[config.mk]
export PLATFORM = ihp-sg13g2
export DESIGN_NAME = pipeline_hazard_controller
export DESIGN_NICKNAME = d
export VERILOG_FILES = /design/src/rtl/pipeline_hazard_controller.sv
export SDC_FILE = /design/constraint.sdc
export NUM_CORES = 1
export LEC_CHECK = 0
export BUFFER_PORTS_ARGS = -buffer_cell sg13g2_buf_2
export CAP_MARGIN = 30
export CELL_PAD_IN_SITES_DETAIL_PLACEMENT = 0
export CELL_PAD_IN_SITES_GLOBAL_PLACEMENT = 2
export CORE_UTILIZATION = 36
export CTS_CLUSTER_SIZE = 6
export DETAILED_ROUTE_END_ITERATION = 16
export HOLD_SLACK_MARGIN = 0.05
export PLACE_DENSITY_LB_ADDON = 0.25
export SLEW_MARGIN = 10
export SYNTH_ARGS = -nofsm -noshare
export SYNTH_HDL_FRONTEND = slang
export SYNTH_SLANG_ARGS = --single-unit
[constraint.sdc]
create_clock -name clk -period 3.8 [get_ports clk]
set_clock_uncertainty 0.15 [all_clocks]
set_input_delay 0.76 -clock clk [delete_from_list [all_inputs] [get_ports clk]]
set_output_delay 0.76 -clock clk [all_outputs]
set_load 0.01 [all_outputs]
[src/rtl/pipeline_hazard_controller.sv]
// Purpose : stall/flush sequencer for load-use, taken-branch and multi-cycle mul/div hazards.
// Latency : control outputs are combinational from inputs and state (same-cycle action).
// Backpressure: holds PC/IF/ID/ID/EX for load-use (1 cycle) and mul/div (MULDIV_LATENCY-1 cycles).
//
// Ports:
//   clk, reset              clock (rising edge), asynchronous active-high reset
//   id_* / ex_*             hazard sources from the ID and EX stages
//   pc_write, *_write       pipeline register enables
//   *_flush                 pipeline register bubble/NOP inserts
//   muldiv_busy             mul/div occupancy in progress
//   muldiv_result_valid     final mul/div cycle, EX result may be latched
//   stall_cycles            saturating count of cycles with pc_write=0
//   flush_events            saturating count of cycles with if_id_flush=1
module pipeline_hazard_controller #(
   parameter int unsigned MULDIV_LATENCY = 4,   // legal 2..16
   parameter int unsigned CNT_WIDTH      = 32
) (
   input  logic                 clk,
   input  logic                 reset,
   input  logic [4:0]           id_rs1_addr,
   input  logic [4:0]           id_rs2_addr,
   input  logic                 id_uses_rs1,
   input  logic                 id_uses_rs2,
   input  logic [4:0]           ex_rd_addr,
   input  logic                 ex_mem_read,
   input  logic                 ex_branch_taken,
   input  logic                 ex_muldiv_valid,
   output logic                 pc_write,
   output logic                 if_id_write,
   output logic                 if_id_flush,
   output logic                 id_ex_write,
   output logic                 id_ex_flush,
   output logic                 ex_mem_flush,
   output logic                 muldiv_busy,
   output logic                 muldiv_result_valid,
   output logic [CNT_WIDTH-1:0] stall_cycles,
   output logic [CNT_WIDTH-1:0] flush_events
);

   typedef enum logic {
      S_IDLE = 1'b0,
      S_BUSY = 1'b1
   } state_t;

   // The first mul/div cycle is spent in IDLE, the last one at cnt==0,
   // so BUSY is entered with LATENCY-2 cycles still to hold.
   localparam logic [3:0] CNT_LOAD = 4'(MULDIV_LATENCY - 2);
   localparam logic [CNT_WIDTH-1:0] CNT_ONE = {{(CNT_WIDTH-1){1'b0}}, 1'b1};

   state_t     state, state_nxt;
   logic [3:0] cnt, cnt_nxt;
   logic       load_use;

   // x0 is hard-wired zero, so a load targeting it never creates a hazard.
   assign load_use = ex_mem_read && (ex_rd_addr != 5'd0) &&
                     ((id_uses_rs1 && (id_rs1_addr == ex_rd_addr)) ||
                      (id_uses_rs2 && (id_rs2_addr == ex_rd_addr)));

   always_ff @(posedge clk or posedge reset) begin
      if (reset) begin
         state <= S_IDLE;
         cnt   <= 4'd0;
      end else begin
         state <= state_nxt;
         cnt   <= cnt_nxt;
      end
   end

   always_comb begin
      state_nxt           = state;
      cnt_nxt             = cnt;
      pc_write            = 1'b1;
      if_id_write         = 1'b1;
      if_id_flush         = 1'b0;
      id_ex_write         = 1'b1;
      id_ex_flush         = 1'b0;
      ex_mem_flush        = 1'b0;
      muldiv_busy         = 1'b0;
      muldiv_result_valid = 1'b0;

      // Reset forces the idle output values irrespective of the inputs.
      if (!reset) begin
         case (state)
            S_IDLE: begin
               if (ex_branch_taken) begin
                  // Branch wins over a concurrent mul/div (decode keeps them exclusive).
                  if_id_flush = 1'b1;
                  id_ex_flush = 1'b1;
               end else if (ex_muldiv_valid) begin
                  pc_write     = 1'b0;
                  if_id_write  = 1'b0;
                  id_ex_write  = 1'b0;
                  ex_mem_flush = 1'b1;
                  state_nxt    = S_BUSY;
                  cnt_nxt      = CNT_LOAD;
               end else if (load_use) begin
                  // The load moves on to MEM, so one bubble resolves it.
                  pc_write    = 1'b0;
                  if_id_write = 1'b0;
                  id_ex_flush = 1'b1;
               end
            end
            S_BUSY: begin
               muldiv_busy = 1'b1;
               if (cnt != 4'd0) begin
                  pc_write     = 1'b0;
                  if_id_write  = 1'b0;
                  id_ex_write  = 1'b0;
                  ex_mem_flush = 1'b1;
                  cnt_nxt      = cnt - 4'd1;
               end else begin
                  muldiv_result_valid = 1'b1;
                  state_nxt           = S_IDLE;
               end
            end
            default: begin
               state_nxt = S_IDLE;
               cnt_nxt   = 4'd0;
            end
         endcase
      end
   end

   // Performance counters saturate at all-ones.
   always_ff @(posedge clk or posedge reset) begin
      if (reset) begin
         stall_cycles <= '0;
         flush_events <= '0;
      end else begin
         if (!pc_write && (stall_cycles != '1))
            stall_cycles <= stall_cycles + CNT_ONE;
         if (if_id_flush && (flush_events != '1))
            flush_events <= flush_events + CNT_ONE;
      end
   end

endmodule

---- Word level (Yosys, flattened, before mapping) ----
Cells that the tools add are included.
word-level totals
  register bits after elaboration ......... 69
  input port bits ......................... 22
  output and inout port bits .............. 72
  logic and storage cells ................. 58
cells by class
  $add $sub $neg .......................... 3
  equal/unequal tests ..................... 7
  mux-type cells .......................... 31
  bitwise gates (word level) .............. 2
  reduce and logical (&&, ||, !) cells .... 11
operators by type and width
  cell                                                                      number
  32-bit by 1-bit adder with 32-bit output (second input constant)          2
  32-bit inequality test (second input constant)                            2
  1-bit 2-to-1 mux                                                          24
  4-bit 2-to-1 mux                                                          3
  5-bit equality test                                                       2
  4-bit case mux with 2 select lines                                        1
  1-bit logical AND                                                         6
  1-bit case mux with 2 select lines                                        3
  5-bit nonzero test                                                        1
  2-bit inequality test (second input constant)                             2
  4-bit AND reduction                                                       1
  4-bit nonzero test                                                        1
  4-bit by 1-bit subtractor with 4-bit output (second input constant)       1
  2-bit by 1-bit inequality test with 1-bit output (second input constant)  1
  1-bit NOT                                                                 2
  1-bit zero test                                                           1
  1-bit logical OR                                                          1

---- Logic depth before layout (Yosys ltp) ----
Gate-level depths: netlist of the first run.
  depth in word-level cells ............... 11
  gate-level depth with buffers ........... 9
  gate-level depth less buffers ........... 6

---- Worst setup path before layout of the first run ----
Ideal clock, no wire load.
  kind .................................... input to output
  start ................................... input port reset
  end ..................................... output port muldiv_result_valid
  arrival time ............................ 2.195 ns
  required time ........................... 2.890 ns
  path slack .............................. 0.695 ns
  cell stages on the path ................. 3
  path buffers ............................ 0
  path through ............................ inv_1 > nand2_1 > nor2_1
between the ends
  cells in the longest elaborated chain, start to end .. 1
ends and longest elaborated chain
  element           RTL line  RTL
  from (decl)       19        input logic reset,
  1-bit 2-to-1 mux  82        if (!reset) begin
  to (decl)         35        output logic muldiv_result_valid,
No other way between the ends.

---- Worst setup path in the final report of the first run ----
  start ................................... input port ex_rd_addr[4]
  end ..................................... output port if_id_write
between the ends
  cells in the longest elaborated chain, start to end .. 9
  elaborated cells on any way between the ends .. 13
  classes of those cells .................. eq/ne: 2; mux: 5; reduce/logical: 6
ends and longest elaborated chain
  element                                        RTL line  RTL
  from (decl)                                    24        input logic [4:0] ex_rd_addr,
  5-bit equality test, on equally long branches  56, 57
  1-bit logical AND, on equally long branches    56, 57
  1-bit logical OR                               56        ((id_uses_rs1 && (id_rs1_addr == ex_rd_addr)) ||
  1-bit logical AND *                            55        assign load_use = ex_mem_read && (ex_rd_addr != 5'd0) &&
  1-bit 2-to-1 mux *                             96        end else if (load_use) begin
  1-bit 2-to-1 mux *                             89        end else if (ex_muldiv_valid) begin
  1-bit 2-to-1 mux *                             85        if (ex_branch_taken) begin
  1-bit case mux with 2 select lines *           83        case (state)
  1-bit 2-to-1 mux *                             82
  to (decl)                                      29        output logic if_id_write,
Mark *: on every way between the ends. The rest lies on a longest branch, timed or not.

==> results.yml, run 1 <==
run_status:
  status: "finished, violations left"
  violations: "max-fanout violations"
placed_design:
  gp_congestion: 0.509
  numPortBuffers: 93
  dp_hpwl_um: 9370
  placed_area_um2: 7110
  dp_cells: 431
floorplan:
  io_pins: 94
  row_count: 34
  n_tap_cell: 0
  die_x_um: 166
  core-area_um2: 16800
  start_util_pct: 36.9
  die_y_um: 166
  die_area_um2: 27600
global_routing:
  grt_antenna_before_repair: 0
  grt_pass1_vias: 2876
  grt_max_degree: 17
  track_usage_pct: 6.16
  grt-ovfl-total: 0
  grt_pass1_wl_um: 19400
route:
  routed-via-count: 2706
  dr_wl_metal4_um: 68
  ant_nets: 0
  dr_wl_metal3_um: 5290
  drc_errors: 0
  drt-metal2-wl_um: 6640
  dr.pass1.iters: 4
  top_layer_used: "Metal4"
  wl_per_cell_um: 26.1
  drtIter0Drc: 134
  routed_wl_um: 12000
  viasPerCell: 5.90
critical_path:
  cp.arrival_ps: 1780
  end_kind: "output port"
  cp_max_fo: 4
  crit_path_start: "ex_rd_addr[4]"
  critical_path_required_ps: 2890
  r2r-start: "state"
  crit_path_start_kind: "input port"
  crit_type: "input port to output port"
sta:
  whs_ps: 137
  min_period_ps: 2690
  max_slew.worst_pin.slew_ps: 368
  slew_headroom_pct: 85.3
  finalSetupTns_ps: 0
  fanout_violations: 1
  setup-violations-final: 0
  hold_viol_final: 0
  rsz0062_at_grt: "no"
  timing.final.crit_share_pct: 70.8
  fmax_mhz: 371
  slew_violations: 0
yosys:
  synthesis.area_um2: 6200
  syn_avg_cell_area_um2: 18.9
  yosysSeqAreaShare_pct: 54.5
  synth_cell_types: 31
  yosysWarnings: 1
  synth-seq-cells: 69
  synth_fp_nets: 350
  synthCells: 328
cells_and_area:
  diodes: 0
  seq_area_um2: 3380
  final_common_cell: "buf_2"
  most-common-layout-cells: "buf_2, dfrbpq_1, xnor2_1, nand3_1, inv_1"
  fin_cells: 459
  nets: 472
  fillerInstances: 1024
  drive_above_1_share_pct: 25.5
  multiInputGateArea_um2: 2680
  area_growth_syn_to_layout_pct: 22.0
  post-route-cell-area_um2: 7560
clock_tree:
  cts_setup_buffers: 0
  clock-sinks: 69
  cts_buffers: 17
  post_cts.resized_instances: 0
  ctsHoldBuffers: 0
  cts_tree: "built"
  clk_latency_ps: 330
  cts_root_buf: "buf_4"
  clk_path_buf_depth: 2
  htreeDepth: 4
  clkTransAtPathRegs_ps: 30
pwr:
  leakage_nw: 611
  vdd_drop_max_uv: 2830
  power.density_nw_per_um2: 240
  p_total_mw: 1.81
min_path:
  worstHoldStart: "flush_events[22]"
  min_path_type: "flip-flop to flip-flop"
flow_run:
  maxCapViolations: 0
path summary, 6_finish.rpt:
kind | endpoint | slack, ps | cells past startpoint
hold reg to reg | flush_events[22] | 140 | 1
min in group asynchronous | stall_cycles[9] | 650 | 2
setup / recovery | if_id_write | 1110 | 7
max in group asynchronous | flush_events[14] | 2130 | 5
hold / removal | flush_events[22] | 140 | 1
setup reg to reg | stall_cycles[6] | 1740 | 10
metrics by stage:
step,utilization [%],setup WS (ps)
floorplan,-,695
global placement,42.4,1070
detailed placement,42.4,1050
CTS,45.0,1050
global route,45.0,940
finish,45.0,1110
per-layer routing:
layer	GRT usage (%)	vias to the layer above
Metal1	-	1458
Metal2	15.6	1230
Metal3	9.75	18
Metal4	0	0
Metal5	0	-
synthesized netlist by cell type, drive strengths merged:
library cell / count / area share, %
dfrbpq: 69 / 55
inv: 15 / 1.3
or4: 3 / 0.73
o21ai: 5 / 0.73
a221oi: 3 / 0.70
xnor2: 50 / 12
nor2b: 3 / 0.50
or2: 4 / 0.59
and4: 9 / 2.2
nor3: 10 / 1.6
nand3: 28 / 4.1
nand4: 25 / 4.4
xor2: 18 / 4.2
a21oi: 3 / 0.44
a21o: 3 / 0.61
buf: 7 / 0.94
mux2: 1 / 0.29
nor2: 14 / 1.6
nand2: 24 / 2.9
nor4: 5 / 1.1
nand2b: 1 / 0.15
and2: 14 / 2.0
a22oi: 6 / 1.1
and3: 8 / 1.6
state kept, by name (all words and copies together), names as in the netlist:
name and flops:
flush_events 32, cnt 4, stall_cycles 32, state 1
layout make-up:
cell class,count,share of cell area [%]
Clock buffer,17,5.18
Clock inverter,11,0.792
Inverter,15,1.08
Multi-Input combinational cell,237,35.4
Sequential cell,69,44.7
Timing Repair Buffer,110,12.8
logic make-up after synthesis:
logic type / share of synthesized area [%]
AOI/OAI and AO/OA: 3.54
xor gates and xnor gates: 15.9
buffers and inverters: 2.25
DFF: 54.5
muxes: 0.293
and+or+nand+nor: 23.4
report_power, final:
part	switching [mW]	internal (mW)	total, mW
registers	0.0440	1.06	1.10
clock network	0.211	0.326	0.537
logic	0.0902	0.0810	0.171
total	0.345	1.47	1.81
worst max-delay path, cell delays in order:
cell and delay [ps]:
buf_2 70, xor2_1 100, nor4_1 180, a22oi_1 160
a221oi_1 290, inv_1 100, buf_2 100
(Power assumes the default switching activity.)
==> run 2: changes to the inputs <==
==> constraint.sdc (replaced) <==
create_clock -name clk -period 2.75 [get_ports clk]
set_clock_uncertainty 0.15 [all_clocks]
set_input_delay 0.55 -clock clk [delete_from_list [all_inputs] [get_ports clk]]
set_output_delay 0.55 -clock clk [all_outputs]
set_load 0.01 [all_outputs]
==> run 2 against run 1 <==
Net effect:
- the run still ends with max-fanout violations unresolved
- clock power increased by 36%
- routed wire length decreased by 0.24%
- utilization increased by 0.087 points
- hold slack about the same
- sequential power increased by 39%
- critical path depth unchanged
- non-clock buffer count increased by 2
- sequential share of layout area decreased by 0.086 points
- design area increased by 0.19%
- largest power group unchanged
==> results.yml, run 2 (synthesis gave the netlist of run 1 again) <==
run_status:
  status: "finished, violations left"
  violations: "max-fanout violations"
global_routing:
  grt_max_degree: 17
  track_usage_pct: 6.15
  grt_pass1_wl_um: 19400
  grt_antenna_before_repair: 0
  grt-ovfl-total: 0
  grt_pass1_vias: 2901
route:
  viasPerCell: 5.85
  ant_nets: 0
  routed-via-count: 2698
  drc_errors: 0
  wl_per_cell_um: 26.0
  dr.pass1.iters: 4
  drtIter0Drc: 114
  routed_wl_um: 12000
sta:
  min_period_ps: 2260
  max_slew.worst_pin.slew_ps: 383
  hold_viol_final: 0
  finalSetupTns_ps: 0
  fmax_mhz: 443
  slew_violations: 0
  fanout_violations: 1
  rsz0062_at_grt: "no"
  timing.final.crit_share_pct: 82.0
  setup-violations-final: 0
  slew_headroom_pct: 84.7
cells_and_area:
  fillerInstances: 1019
  post-route-cell-area_um2: 7570
  diodes: 0
  seq_area_um2: 3380
  drive_above_1_share_pct: 25.4
  multiInputGateArea_um2: 2680
  reg_top3: "flush_events (32), stall_cycles (32), cnt (4)"
  area_growth_syn_to_layout_pct: 22.2
  final_common_cell: "buf_2"
  most-common-layout-cells: "buf_2, dfrbpq_1, xnor2_1, nand3_1, inv_1"
  nets: 474
clock_tree:
  cts_setup_buffers: 0
  clkTransAtPathRegs_ps: 30
  cts_root_buf: "buf_4"
  clock-sinks: 69
  post_cts.resized_instances: 0
  clk_path_buf_depth: 2
  htreeDepth: 4
  clk_latency_ps: 330
  cts_buffers: 17
  ctsHoldBuffers: 0
  cts_tree: "built"
pwr:
  sequentialPowerShare_pct: 61.1
  power.density_nw_per_um2: 330
  p_clk_share_pct: 29.3
  vdd_drop_max_uv: 9180
  p_sw_uw: 472
  internal_power_mw: 2.03
  swShare_pct: 18.9
  combPwrFrac_pct: 9.6
  leakage_nw: 612
floorplan:
  row_count: 34
  io_pins: 94
  die_y_um: 166
  start_util_pct: 36.9
  n_tap_cell: 0
  die_x_um: 166
  core-area_um2: 16800
  die_area_um2: 27600
critical_path:
  crit_path_start_kind: "input port"
  slowest_delay_ps: 260
  cp_common_cell: "buf_2"
  critical-path-top-delay-family: "compound AO/OA/AOI/OAI gates"
  cp.arrival_ps: 1560
  path_cells: "buf_2 > xor2_1 > nor4_1 > a22oi_1 > a221oi_1 > inv_1 > buf_2"
  crit_type: "input port to output port"
  cp_max_fo: 4
  cp.depth: 7
  cp_num_buf_inv: 3
  end_kind: "output port"
  critical_path_required_ps: 2050
  r2r_cells: 9
  cp_slowest_cell: "a221oi_1"
placed_design:
  gp_congestion: 0.503
  placed_area_um2: 7120
  dp_hpwl_um: 9350
  numPortBuffers: 93
flow_run:
  maxCapViolations: 0
min_path:
  min_path_type: "flip-flop to flip-flop"
  min_path_cells: 2
[run 2: cell count changes in the layout (fill, tap and decap cells not counted)]
cell	before	now
buf_1	17	19
[run 2: through the flow]
step / utilization, % / setup slack [ps] / total power, mW / hold slack [ps] / std cells
global route: 45.1 / 307 / 2.61 / 153 / 461
floorplan: - / 45.5 / 1.67 / 113 / 328
CTS: 45.1 / 443 / 2.53 / 142 / 461
global placement: 42.4 / 498 / 1.78 / 126 / 433
detailed placement: 42.4 / 405 / 1.78 / 132 / 433
finish: 45.1 / 494 / 2.50 / 137 / 461
[run 2: area by class of cell]
class	instances	area share [%]
flip-flops and latches	69	44.6
multi-input cells	237	35.4
repair buffers	112	13.0
clock buffers	17	5.17
inverters	15	1.08
clock inverters	11	0.791
[run 2: final timing paths]
| path | startpoint | endpoint | slack [ps] |
|---|---|---|---|
| setup / recovery | ex_rd_addr[4] | if_id_write | 490 |
| hold / removal | cnt[3] | cnt[3] | 140 |
| setup reg to reg | cnt[0] | stall_cycles[12] | 840 |
| hold reg to reg | cnt[3] | cnt[3] | 140 |
| max in group asynchronous | reset | flush_events[10] | 1250 |
| min in group asynchronous | reset | stall_cycles[23] | 510 |
[run 2: worst min-delay path, cell delays in order (launching register included)]
cell      delay [ps]
dfrbpq_1         190
o21ai_1           40
inv_1             30
[run 2: routing by layer]
metal / GRT usage, % / wire length (µm)
Metal3: 9.64 / 5240
Metal5: 0 / 0
Metal2: 15.7 / 6560
Metal4: 0 / 162
[run 2: power by group through the flow]
stage               logic [mW]  registers (mW)  clock network (mW)
global placement         0.240            1.54                   0
detailed placement       0.243            1.54                   0
global route             0.270            1.54               0.806
CTS                      0.245            1.53               0.757
finish                   0.241            1.53               0.731
floorplan                0.128            1.54                   0
